[config.mk]
export PLATFORM = asap7
export DESIGN_NAME = ads1256_avg_filter
export DESIGN_NICKNAME = d
export VERILOG_FILES = /design/src/rtl/ads1256_avg_filter.sv
export SDC_FILE = /design/constraint.sdc
export NUM_CORES = 1
export LEC_CHECK = 0
export ABC_AREA = 1
export BUFFER_PORTS_ARGS = -buffer_cell BUFx2_ASAP7_75t_R
export CAP_MARGIN = 20
export CELL_PAD_IN_SITES_DETAIL_PLACEMENT = 1
export CELL_PAD_IN_SITES_GLOBAL_PLACEMENT = 2
export CORE_AREA = 1 1 20.3 15.7
export CORNER = WC
export CTS_BUF_LIST = BUFx8_ASAP7_75t_R BUFx16f_ASAP7_75t_R
export DETAILED_ROUTE_END_ITERATION = 8
export DIE_AREA = 0 0 21.3 16.7
export GPL_TIMING_DRIVEN = 0
export PLACE_DENSITY_LB_ADDON = 0.1
export SLEW_MARGIN = 10
export SYNTH_ARGS = -nofsm -noshare
export SYNTH_HDL_FRONTEND = slang
export SYNTH_SLANG_ARGS = --single-unit
[constraint.sdc]
# times in ps, capacitances in fF
create_clock -name sys_clk -period 708 [get_ports sys_clk]
set_input_delay 177 -clock sys_clk [delete_from_list [all_inputs] [get_ports sys_clk]]
set_output_delay 177 -clock sys_clk [all_outputs]
set_load 5 [all_outputs]
[src/rtl/ads1256_avg_filter.sv]
// Boxcar averager for ADS1256 samples: 1/4/16/64-sample windows, floor divide.
// ADS1256_AVG_MINMAX_EN adds per-window signed min/max outputs.
module ads1256_avg_filter #(
  parameter logic [1:0] AVG_SEL_RST = 2'd2
) (
  input  logic        sys_clk,
  input  logic        rst_n,
  input  logic [23:0] ad_value,
  input  logic        ad_done,
  input  logic [1:0]  avg_sel,
  input  logic        cfg_ld,
  input  logic        clear,
  output logic [23:0] avg_value,
  output logic        avg_valid,
  output logic        ovr_flag,
`ifdef ADS1256_AVG_MINMAX_EN
  output logic [23:0] min_value,
  output logic [23:0] max_value,
`endif
  output logic [6:0]  fill_cnt
);

  typedef enum logic [1:0] {
    S_IDLE,
    S_ACC,
    S_EMIT
  } state_t;

  state_t state_q, state_d;

  logic sync1_q, sync2_q, edge_q;
  logic strobe;

  logic [1:0] win_sel_q;
  logic [1:0] n_sel_q, n_sel_d;
  logic [6:0] n_len;
  logic       win_start;

  logic signed [29:0] acc_q;
  logic signed [29:0] base_acc;
  logic signed [29:0] sample_ext;
  logic signed [29:0] shifted;
  logic [6:0]  base_fill, fill_inc;
  logic        ovr_q, base_ovr, full_scale;

`ifdef ADS1256_AVG_MINMAX_EN
  logic [23:0] min_q, max_q;
  logic [23:0] min_d, max_d;
`endif

  always_ff @(posedge sys_clk or negedge rst_n) begin
    if (!rst_n) begin
      sync1_q <= 1'b0;
      sync2_q <= 1'b0;
      edge_q  <= 1'b0;
    end else begin
      sync1_q <= ad_done;
      sync2_q <= sync1_q;
      edge_q  <= sync2_q;
    end
  end

  assign strobe = sync2_q & ~edge_q;

  assign sample_ext = {{6{ad_value[23]}}, ad_value};
  assign full_scale = (ad_value == 24'h7FFFFF) |
                      (ad_value == 24'h800000);
  // Shift uses the length latched for the window being emitted.
  assign shifted = acc_q >>> {n_sel_q, 1'b0};

  always_comb begin
    win_start = 1'b1;
    state_d   = S_ACC;
    unique case (state_q)
      S_IDLE:  win_start = 1'b1;
      S_ACC:   win_start = 1'b0;
      S_EMIT:  win_start = 1'b1;
      default: win_start = 1'b1;
    endcase
    n_sel_d   = win_start ? win_sel_q : n_sel_q;
    n_len     = 7'd1 << {n_sel_d, 1'b0};
    base_fill = win_start ? 7'd0 : fill_cnt;
    base_acc  = win_start ? 30'sd0 : acc_q;
    base_ovr  = win_start ? 1'b0 : ovr_q;
    fill_inc  = base_fill + 7'd1;
    if (clear)
      state_d = S_IDLE;
    else if (strobe && fill_inc == n_len)
      state_d = S_EMIT;
  end

`ifdef ADS1256_AVG_MINMAX_EN
  always_comb begin
    min_d = ad_value;
    max_d = ad_value;
    if (base_fill != 7'd0) begin
      if (!($signed(ad_value) < $signed(min_q)))
        min_d = min_q;
      if (!($signed(ad_value) > $signed(max_q)))
        max_d = max_q;
    end
  end
`endif

  always_ff @(posedge sys_clk or negedge rst_n) begin
    if (!rst_n)
      state_q <= S_IDLE;
    else
      state_q <= state_d;
  end

  always_ff @(posedge sys_clk or negedge rst_n) begin
    if (!rst_n)
      win_sel_q <= AVG_SEL_RST;
    else if (cfg_ld)
      win_sel_q <= avg_sel;
  end

  always_ff @(posedge sys_clk or negedge rst_n) begin
    if (!rst_n) begin
      n_sel_q  <= AVG_SEL_RST;
      acc_q    <= '0;
      fill_cnt <= '0;
      ovr_q    <= 1'b0;
`ifdef ADS1256_AVG_MINMAX_EN
      min_q    <= '0;
      max_q    <= '0;
`endif
    end else if (clear) begin
      acc_q    <= '0;
      fill_cnt <= '0;
      ovr_q    <= 1'b0;
    end else begin
      n_sel_q <= n_sel_d;
      if (strobe) begin
        acc_q    <= base_acc + sample_ext;
        fill_cnt <= fill_inc;
        ovr_q    <= base_ovr | full_scale;
`ifdef ADS1256_AVG_MINMAX_EN
        min_q    <= min_d;
        max_q    <= max_d;
`endif
      end else if (win_start) begin
        acc_q    <= '0;
        fill_cnt <= '0;
        ovr_q    <= 1'b0;
      end
    end
  end

  // A clear that lands on the emit cycle discards the window.
  always_ff @(posedge sys_clk or negedge rst_n) begin
    if (!rst_n) begin
      avg_value <= '0;
      avg_valid <= 1'b0;
      ovr_flag  <= 1'b0;
`ifdef ADS1256_AVG_MINMAX_EN
      min_value <= '0;
      max_value <= '0;
`endif
    end else begin
      avg_valid <= 1'b0;
      if (state_q == S_EMIT && !clear) begin
        avg_value <= shifted[23:0];
        avg_valid <= 1'b1;
        ovr_flag  <= ovr_q;
`ifdef ADS1256_AVG_MINMAX_EN
        min_value <= min_q;
        max_value <= max_q;
`endif
      end
    end
  end

endmodule

== Word-level counts from Yosys, hierarchy flattened ==
Cells that the tools add are included.

* Bits of input ports: 31
* Bits in registers: 73
* Output and inout port bits: 33

* Muxes and demuxes: 13
* Shift-type cells: 2
* Eq/ne operators: 5
* Add/sub/neg operators: 2
* Reduce and logical (&&, ||, !) cells: 3
* Bitwise gates (word level): 4

{| class="wikitable"
|+ Operators by type and width
! kind !! number
|-
| $mux 30 || 3
|-
| $add 30x24->30 || 1
|-
| $sshr 30x3->24 || 1
|-
| $eq 24x23->1 const B || 1
|-
| $eq 24x24->1 const B || 1
|-
| $mux 7 || 3
|-
| $add 7x1->7 const B || 1
|-
| $eq 7x7->1 || 1
|-
| $shl 1x3->7 const A || 1
|-
| $mux 2 || 3
|-
| $mux 1 || 4
|-
| $eq 2x1->1 const B || 1
|-
| $eq 2x2->1 const B || 1
|-
| $logic_and 1x1->1 || 2
|-
| $or 1x1->1 || 2
|-
| $and 1x1->1 || 1
|-
| $logic_not 1->1 || 1
|-
| $not 1->1 || 1
|}

== Longest topological paths before layout ==
Gate-level depths: netlist of the first run.

* Word-level depth: 7
* Depth in mapped cells: 17
* Mapped depth without buffers: 15

== Worst setup path before layout of the first run ==
No wires, ideal clock.

* Path type: register to register
* From: register state_q[1]
* To: register acc_q[20]
* Required time: 670.3 ps
* Cell stages (with the launch flop): 15
* Clock period less this slack: 614.4 ps
* Setup slack: 93.6 ps
* Arrival: 576.7 ps
* Path buffers: 2
* Library setup time: 37.7 ps
* Cells stage by stage: DFFASRHQNx1 > NAND2x2 > BUFx12f > BUFx12f > NOR2x1 > INVx1 > FAx1 > INVx1 > NOR3x1 > OAI21x1 > NOR2x1 > OAI21x1 > OAI21x1 > XOR2x2 > AOI21x1

* Word-level cells in the longest chain between the ends: 5

{| class="wikitable"
|+ RTL lines
! what !! line !! RTL
|-
| start: declaration || 29 || <nowiki>state_t state_q, state_d;</nowiki>
|-
| start signal: assignment || 109 || <nowiki>state_q <= state_d;</nowiki>
|-
| $eq 2x1->1 (*) || 74 || <nowiki>unique case (state_q)</nowiki>
|-
| $mux 30 (*) || 83 || <nowiki>base_acc = win_start ? 30'sd0 : acc_q;</nowiki>
|-
| $add 30x24->30 || 136 || <nowiki>acc_q <= base_acc + sample_ext;</nowiki>
|-
| $mux 30 (*) || 135 || <nowiki>if (strobe) begin</nowiki>
|-
| $mux 30 (*) || 129 || <nowiki>end else if (clear) begin</nowiki>
|-
| end signal: assignment || 136 ||
|-
| end: declaration || 39 || <nowiki>logic signed [29:0] acc_q;</nowiki>
|}

Mark *: on every way between the ends. The rest lies on a longest branch, timed or not.
A chain may end at the register's enable or synchronous reset.

== Worst setup path in the final report of the first run ==
Ends and elaborated chain as after synthesis.

==> flow_metrics.tcl, run 1 <==
set metrics [dict create \
    power_frac_seq_pct 30.5 \
    dieArea_um2 356 \
    cts_tree "done" \
    crit_slowest_cell "DFFASRHQNx1" \
    cp_slowest_stage_delay_ps 127 \
    power_density_mw_per_mm2 2610 \
    synth_area_um2 109 \
    drive_gt1_share_pct 27.4 \
    drt_iter0_drc 86 \
    vias_per_cell 6.98 \
    min_path_type "flip-flop to flip-flop" \
    drv_slew 0 \
    finalHoldViolations 0 \
    synth_cell_types 34 \
    clock_latency_ps 79 \
    synthCells 934 \
    yosys_most_used_dff "DFFASRHQNx1" \
    p_int_mw 0.186 \
    worstMarginPinSlew_ps 120 \
    num_rows 54 \
    hold_buffers 0 \
    yosys_warnings 1 \
    p_sw_mw 0.134 \
    tns_ps 0 \
    ys_seq_area_share_pct 25.3 \
    clock_power_share_pct 23.4 \
    rsz0062_at_grt "false" \
    synth-async-reset-ratio_pct 100 \
    outcome "complete, no violations" \
    cts-root-buf "BUFx8" \
    cp_max_fo 10 \
    finalClockSkew_ps 4.81 \
    path_clk_slew_ps 22 \
    start_util_pct 39.1 \
    p_sw_share_pct 41.7 \
    nNetsFinal 1114 \
    critPathRequiredTime_ps 754 \
    grt_pass1_wl_um 4490 \
    arrival_ps 712 \
    nFillCells 1986 \
    ant_nets 0 \
    timing.fmax_mhz 1500 \
    slew_headroom_pct 62.4 \
    fin_crit_sh_pct 94.2 \
    die_h_um 16.7 \
    htreeDepth 3 \
    leakage_nw 1290 \
    multi_input_area_um2 70.7 \
    wirelength_um 3030 \
    hpwl_um 2550 \
    whs_ps 68.5 \
    critPathCaptureType "flip-flop" \
    clock-sinks 73 \
    grt_pass1_vias 7701 \
    io_pins 64 \
    wl_per_cell_um 2.54 \
    ir_drop_v 0.00108 \
    critPathBufInv 4 \
    critPathLaunchType "flip-flop" \
    cts_buffers 9 \
    grt_max_degree 30 \
    antenna_cells 0 \
    critical_path.cell_chain "NAND2x2, BUFx12f, BUFx12f, NOR2x1, INVx1, FAx1, INVx1, NOR3x1, OAI21x1, NOR2x1, OAI21x1, OAI21x1, XOR2x2, AOI21x1" \
    die_w_um 21.3 \
    critPathTopFamily "simple AND/OR/NAND/NOR gates" \
    area_growth_pct 12.4 \
    path_common_cell "OAI21x1" \
    regArea_um2 27.7 \
    drt_pre_antenna_iters 3 \
    criticalPathCategory "flip-flop to flip-flop" \
    post-route-min-period_ps 667 \
    core_um2 280 \
    track_usage_pct 10.4 \
    setup-violations-final 0 \
    syn_avg_cell_area_um2 0.117 \
    overflow 0 \
    maxCapViolCount 0 \
    portBuffers 61 \
    place.gp.congestion 0.601 \
    pwr-share-comb_pct 46.1 \
    cts-resized-gates 0 \
    synth-seq-cells 73 \
    vias 8332 \
    drc_errors 0 \
    ctsLongestPathBuffers 2 \
]
[metal layers]
metal	part of all wire (%)	wire length [µm]	global-route usage, %	vias up
M1	-	-	-	3211
M2	48	1450	27.3	4778
M3	44	1340	19.1	292
M4	6.8	207	2.86	51
M5	1.1	33	1.33	0
M6	0	0	0	0
M7	0	0	0	-
[metrics by stage]
step           setup WS, ps  std cells  instance area, µm²  utilization, %  power (mW)
6_report               41.3       1194                 123            43.9       0.321
3_3_place_gp           3.90       1175                 120            42.9       0.246
2_1_floorplan          93.6       1006                 113               -       0.215
5_1_grt                6.93       1194                 123            43.9       0.333
4_1_cts               0.926       1192                 123            43.9       0.324
3_5_place_dp          0.808       1177                 121            43.1       0.248
[registers in the layout, indices dropped and copies added (netlist names), 2 cells and up]
name and flops:
n_sel_q 2, avg_value 24, win_sel_q 2, state_q 2, fill_cnt 7, acc_q 30
[worst paths after layout]
kind                       depth (start not counted)      endpoint  slack [ps]  startpoint
max                                               14     acc_q[20]          41  state_q[1]
min                                                1       sync2_q          69     sync1_q
max reg2reg                                       14     acc_q[20]          41  state_q[1]
min reg2reg                                        1       sync2_q          69     sync1_q
max in group asynchronous                          3  win_sel_q[1]         434       rst_n
min in group asynchronous                          1     avg_valid         109       rst_n
[worst register-to-register path, stage delays in order (launching register included)]
cell and delay (ps):
DFFASRHQNx1 127, NAND2x2 51, BUFx12f 41, BUFx12f 38
NOR2x1 22, INVx1 30, FAx1 40, INVx1 34
NOR3x1 38, OAI21x1 40, NOR2x1 31, OAI21x1 48
OAI21x1 31, XOR2x2 47, AOI21x1 18
[cell type report]
class                           count  area share (%)
Inverter                          163            5.90
Tie cell                           73            2.59
Sequential cell                    73            22.5
Clock inverter                      5           0.237
Multi-Input combinational cell    656            57.4
Buffer                             41            3.09
Timing Repair Buffer               65            4.28
Clock buffer                       10            1.42
Tap cell                          108            2.56
[cell usage after synthesis, types with 2 or more instances]
library cell  count  area share [%]
AND2x2           29             2.3
AND3x1           12            0.96
AND4x1            7            0.65
AND5x1            6            0.64
AO21x1           94             7.5
AOI21x1          72             7.7
BUFx12f           3            0.72
BUFx2            33             2.2
BUFx3             2            0.16
BUFx6f            3            0.40
DFFASRHQNx1      73              25
INVx1           158             6.3
INVx2             3            0.16
INVx4             2            0.16
NAND2x1          93             7.4
NAND2x2          10             1.3
NAND3x1           7             1.0
NOR2x1           91             7.3
NOR2x2            6            0.80
NOR3x1           17             2.5
OA211x2           4            0.43
OA21x2           57             5.3
OA22x2            4            0.53
OAI21x1          75             8.0
OAI22x1           3            0.40
OR2x2             5            0.40
XNOR2x1           2            0.32
XNOR2x2           3            0.44
XOR2x2           55             8.1
[kinds of logic (layout without fill, tap and decap cells)]
family          Yosys count  after routing  synth area share (%)
other cells               1             73                0.0400
compound gates          311            311                  30.1
flops                    73             73                  25.3
fa+ha+maj                 2              2                 0.306
buf+inv                 204            284                  10.1
simple gates            283            283                  25.3
xor+xnor                 60             60                  8.82
[timing repair]
action	in CTS	in global routing
setup endpoints to repair	1	5
pin swaps	1	1
setup buffers	0	2
[placed cells by master, fill, tap and decap left out, types with 10 or more instances in the layout]
| cell | count |
|---|---|
| OAI21x1 | 75 |
| XOR2x2 | 55 |
| NAND2x1 | 93 |
| AOI21x1 | 72 |
| INVx1 | 160 |
| NAND2x2 | 10 |
| OA21x2 | 57 |
| AND3x1 | 12 |
| AO21x1 | 94 |
| NOR2x1 | 91 |
| BUFx2 | 95 |
| TIEHIx1 | 73 |
| BUFx8 | 10 |
| AND2x2 | 29 |
| NOR3x1 | 17 |
| DFFASRHQNx1 | 73 |
[power groups by stage]
stage	clock, mW	combinational, mW	sequential, mW
global placement	0	0.147	0.0995
CTS	0.0772	0.149	0.0979
global route	0.0796	0.155	0.0986
finish	0.0751	0.148	0.0977
detailed placement	0	0.148	0.0995
floorplan	0	0.117	0.0976
(Power assumes the default switching activity.)
==> inputs of run 2 (changes only) <==
ABC_AREA = not set   (was 1)
CORE_AREA = 1 1 20.7 16   (was 1 1 20.3 15.7)
DIE_AREA = 0 0 21.7 17   (was 0 0 21.3 16.7)
==> flow_metrics.tcl, run 2 <==
set metrics [dict create \
    outcome "finished, violations left" \
    violations "setup timing" \
    final_cell_mix "BUFx2, AND2x2, INVx1" \
    cp_slowest_stage_delay_ps 96 \
    worstMarginPinSlew_ps 189 \
    final_common_cell "BUFx2" \
    timing.fmax_mhz 1410 \
    nNetsFinal 1135 \
    wl_m3_um 1620 \
    place_area_um2 125 \
    wl_per_cell_um 2.98 \
    fin_crit_sh_pct 100 \
    reg2reg_to "acc_q[26]" \
    track_usage_pct 11.8 \
    die_h_um 17 \
    start_util_pct 39.1 \
    dieArea_um2 369 \
    vias 9989 \
    crit_slowest_cell "DFFASRHQNx1" \
    vias_per_cell 8.21 \
    setup_ws_ps -3.14 \
    largest_register_ff_count 30 \
    hold_buffers 0 \
    criticalPathCategory "flip-flop to flip-flop" \
    synth_cell_types 46 \
    drt-m2-wl_um 1590 \
    critical_path.cell_chain "BUFx5, OR3x1, FAx1, BUFx3, AO221x1, AND3x2, OA21x2, AO21x2, AND4x1, OR5x1, OA211x2, AO31x2" \
    cp_max_fo 19 \
    dp_cells 1182 \
    io_pins 64 \
    synth-seq-cells 73 \
    drive_gt1_share_pct 44.7 \
    synth_most_common_cell "AND2x2" \
    antenna_cells 0 \
    regMostFlops "acc_q" \
    ir_drop_v 0.00105 \
    post-route-util_pct 44.3 \
    synth_area_um2 114 \
    synthCells 943 \
    ys_top_cells_by_area "DFFASRHQNx1, AND2x2, OA211x2, XNOR2x2, OR3x1" \
    core_um2 292 \
    wirelength_um 3630 \
    ant_nets 0 \
    finalHoldViolations 0 \
    arrival_ps 760 \
    die_w_um 21.7 \
    grt_max_degree 32 \
    critPathTopFamily "simple AND/OR/NAND/NOR gates" \
    syn_avg_cell_area_um2 0.121 \
    critPathLaunchType "flip-flop" \
    yosysTopAreaCell "DFFASRHQNx1" \
    grt_pass1_vias 8846 \
    setup-violations-final 1 \
    critPathCaptureType "flip-flop" \
    fin_cells 1217 \
    reg2reg_from "state_q[0]" \
    cts-root-buf "BUFx8" \
    htreeDepth 3 \
    min_path_type "flip-flop to flip-flop" \
    finalClockSkew_ps 5.06 \
    place.gp.congestion 0.616 \
    area_growth_pct 13.3 \
    clock-sinks 73 \
    drc_errors 0 \
    leakage_nw 1500 \
    fin_area_um2 129 \
    post-route-min-period_ps 711 \
    synth_top_area_share_pct 24.2 \
    ctsLongestPathBuffers 2 \
    wl_m4_um 367 \
    cts_buffers 9 \
    ys_seq_area_share_pct 24.2 \
    hold_depth 1 \
    drt_pre_antenna_iters 4 \
    whs_ps 68.7 \
    place_ws_ps -142 \
    whs_endpoint "sync2_q" \
    largestRegisters "acc_q: 30 flops, avg_value: 24 flops, fill_cnt: 7 flops" \
    yosys_most_used_dff "DFFASRHQNx1" \
    maxCapViolCount 0 \
    critPathRequiredTime_ps 757 \
    critPathBufInv 2 \
    ys_top_cells_by_count "AND2x2, INVx1, DFFASRHQNx1" \
    overflow 0 \
    dr.max_layer_used "M5" \
    clock_latency_ps 80 \
    yosys_warnings 1 \
    hpwl_um 2800 \
    reg2reg_depth 12 \
    synth-async-reset-ratio_pct 100 \
    num_rows 55 \
    path_clk_slew_ps 25 \
    cts_tree "done" \
    min_from "sync1_q" \
    r2r_slack_ps -3 \
    drv_slew 0 \
    drt_iter0_drc 301 \
    rsz0062_at_grt "true" \
    portBuffers 55 \
    grt_pass1_wl_um 5290 \
    power_density_mw_per_mm2 2870 \
    slew_headroom_pct 40.8 \
]
run 2: cell types whose count changed in the layout (fill, tap and decap cells not counted), sizes merged, moves of 46 or more:
cell | before | now
BUF | 116 | 172
NAND2 | 103 | 51
XOR2 | 55 | 2
AOI21 | 72 | 16
INV | 168 | 96
XNOR2 | 5 | 54
NOR2 | 97 | 39
AO21 | 94 | 48
OR3 | 0 | 69
AND2 | 29 | 91
OA211 | 4 | 68
OAI21 | 75 | 12
run 2: cell families (layout without fill, tap and decap cells):
group / Yosys count / in the layout / synth area share (%)
flip-flops: 73 / 73 / 24.2
AO/OA/AOI/OAI: 271 / 271 / 28.5
buffers and inverters: 176 / 268 / 9.49
adder cells (fa/ha/maj): 16 / 16 / 1.90
XOR/XNOR: 56 / 56 / 7.93
AND/OR/NAND/NOR: 350 / 350 / 27.9
other: 1 / 73 / 0.0383
run 2: through the flow:
stage / TNS (ps) / power, mW
floorplan: -109 / 0.250
global placement: -1307 / 0.292
detailed placement: -1292 / 0.294
CTS: -1.48 / 0.373
global route: -60.0 / 0.385
finish: -3.14 / 0.371
run 2: how the worst max path moves through the flow:
stage                     startpoint        end  slack (ps)  cells past startpoint
after global placement    state_q[1]  acc_q[26]        -146                     15
after global routing      state_q[0]  acc_q[24]         -18                     13
after CTS                 state_q[0]  acc_q[28]          -1                     14
final                     state_q[0]  acc_q[26]          -3                     12
after floorplan           state_q[1]  acc_q[26]         -34                     15
after detailed placement  state_q[1]  acc_q[26]        -142                     15
run 2: area by class of cell:
type	count	area, µm²
well taps	110	3.21
inverters	91	4.08
fillers	2031	163
tie cells	73	3.19
multi-input cells	693	75.7
clock buffers	10	1.75
plain buffers	82	6.77
clock inverters	5	0.379
flip-flops and latches	73	27.7
repair buffers	80	6.55
run 2: what timing repair did:
item                       CTS  global route
pin swaps                   16             8
setup endpoints to repair   16            11
cloned                       0             0
gates resized for setup     11             3
setup buffers               19             4
run 2: worst register-to-register path: stages, from the launching register on:
cell and delay [ps]:
DFFASRHQNx1 96, BUFx5 66, OR3x1 65, FAx1 47, BUFx3 41, AO221x1 51, AND3x2 51, OA21x2 41
AO21x2 44, AND4x1 63, OR5x1 41, OA211x2 41, AO31x2 35
run 2: metal layers:
layer  track usage, %  vias up
M6                  0        0
M7                  0        -
M1                  -     3577
M5               1.77        0
M3               22.2      604
M4               2.87       56
M2               30.6     5752
run 2: power breakdown:
part | internal, mW | total [mW] | switching [mW]
Clock | 0.0397 | 0.0776 | 0.0378
Combinational | 0.0796 | 0.188 | 0.108
Sequential | 0.0976 | 0.105 | 0.00711
Total | 0.217 | 0.371 | 0.153
==> inputs of run 3 (changes only) <==
SKIP_CTS_REPAIR_TIMING = 1   (was not set)
==> flow_metrics.tcl, run 3 (synthesis results as in run 2) <==
set metrics [dict create \
    path_common_cell "BUFx12f" \
    track_usage_pct 11.8 \
    path_clk_slew_ps 25 \
    critPathLaunchType "flip-flop" \
    ir_drop_v 0.00105 \
    arrival_ps 790 \
    vias_per_cell 8.17 \
    io_pins 64 \
    worstMarginPinSlew_ps 190 \
    pwr-share-comb_pct 50.9 \
    cp_max_fo 4 \
    wl_m4_um 321 \
    wirelength_um 3650 \
    finalClockSkew_ps 5.29 \
    drc_errors 0 \
    ant_nets 0 \
    leakage_nw 1510 \
    post-route-util_pct 44.4 \
    reg2reg_to "acc_q[26]" \
    grt_max_degree 32 \
    portBuffers 55 \
    dp_cells 1182 \
    cts_buffers 9 \
    grt_pass1_vias 8766 \
    hpwl_um 2800 \
    final_common_cell "BUFx2" \
    cts_tree "done" \
    die_w_um 21.7 \
    reg2reg_from "state_q[1]" \
    htreeDepth 3 \
    total_power_mw 0.372 \
    power_frac_seq_pct 28.2 \
    start_util_pct 39.1 \
    min_path_type "flip-flop to flip-flop" \
    crit_path_start "state_q[1]" \
    r2r_slack_ps -33 \
    cts-root-buf "BUFx8" \
    p_sw_mw 0.153 \
    overflow 0 \
    drive_gt1_share_pct 45.0 \
    ctsLongestPathBuffers 2 \
    clock_latency_ps 79 \
    wl_per_cell_um 2.99 \
    largestRegisters "acc_q: 30 flops, avg_value: 24 flops, fill_cnt: 7 flops" \
    drt_pre_antenna_iters 4 \
    crit_slowest_cell "DFFASRHQNx1" \
    drt_iter0_drc 308 \
    p_int_mw 0.217 \
    endpoint "acc_q[26]" \
    die_h_um 17 \
    clock-sinks 73 \
    final_cell_mix "BUFx2, AND2x2, INVx1" \
    setup-violations-final 5 \
    maxCapViolCount 0 \
    rsz0062_at_grt "true" \
    critPathRequiredTime_ps 757 \
    area_growth_pct 13.6 \
    criticalPathCategory "flip-flop to flip-flop" \
    nNetsFinal 1138 \
    outcome "finished, violations left" \
    regMostFlops "acc_q" \
    reg2reg_depth 14 \
    vias 9972 \
    critical_path.cell_chain "INVx3, BUFx12f, BUFx12f, OR3x1, FAx1, AO22x1, AO221x1, AND3x2, OA21x2, AO21x2, AND4x1, OR5x1, OA211x2, AO31x2" \
    largest_register_ff_count 30 \
    finalHoldViolations 0 \
    antenna_cells 0 \
    p_sw_share_pct 41.2 \
    critPathCaptureType "flip-flop" \
    place.gp.congestion 0.616 \
    drt-m2-wl_um 1640 \
    timing.fmax_mhz 1350 \
    setup_ws_ps -33.3 \
    wl_m3_um 1640 \
    core_um2 292 \
    post-route-min-period_ps 741 \
    slew_headroom_pct 40.6 \
    whs_ps 68.6 \
    num_rows 55 \
    violations "setup timing" \
    drv_slew 0 \
    cp_slowest_stage_delay_ps 105 \
    clock_power_share_pct 20.9 \
    dieArea_um2 369 \
    power_density_mw_per_mm2 2870 \
    grt_pass1_wl_um 5280 \
    fin_cells 1220 \
    fin_crit_sh_pct 105 \
]
run 3: cell count changes in the layout (fill, tap and decap cells not counted), sizes merged:
cell  change
BUF       +3
run 3: area by class of cell:
cell class / instances / area [µm²]
fillers: 2035 / 162
multi-input cells: 693 / 75.7
flip-flops and latches: 73 / 27.7
plain buffers: 83 / 7.06
repair buffers: 82 / 6.55
inverters: 91 / 4.08
well taps: 110 / 3.21
tie cells: 73 / 3.19
clock buffers: 10 / 1.75
clock inverters: 5 / 0.379
run 3: through the flow:
stage	area [µm²]	setup TNS (ps)	setup slack [ps]
final	130	-121	-33.3
after floorplan	118	-109	-34.3
after global placement	125	-1307	-146
after detailed placement	125	-1292	-142
after CTS	128	-1165	-149
after global routing	130	-224	-49.2
run 3: routing by layer:
metal  track usage, %  part of all wire [%]
M2               30.5                    45
M3               22.1                    45
M4               3.08                   8.8
M5               1.77                   1.4
M6                  0                     0
M7                  0                     0
run 3: critical path, delay by kind of cell, from the launching register on:
| kind | cells | cell delay [ps] |
|---|---|---|
| compound gates | 6 | 263 |
| fa+ha+maj | 1 | 52 |
| buf+inv | 3 | 80 |
| flops | 1 | 105 |
| simple gates | 4 | 207 |
run 3: power by group through the flow:
stage | Clock [mW] | Sequential (mW) | Combinational, mW
after floorplan | 0 | 0.106 | 0.144
after global placement | 0 | 0.107 | 0.185
after detailed placement | 0 | 0.107 | 0.187
after CTS | 0.0799 | 0.105 | 0.187
after global routing | 0.0824 | 0.106 | 0.197
final | 0.0777 | 0.105 | 0.189
run 3: how the worst min path moves through the flow:
stage	start	to	cells after the start
6_report	sync1_q	sync2_q	1
5_1_grt	sync1_q	sync2_q	1
4_1_cts	sync1_q	sync2_q	1
3_5_place_dp	sync1_q	sync2_q	1
3_3_place_gp	sync1_q	sync2_q	1
2_1_floorplan	sync1_q	sync2_q	1
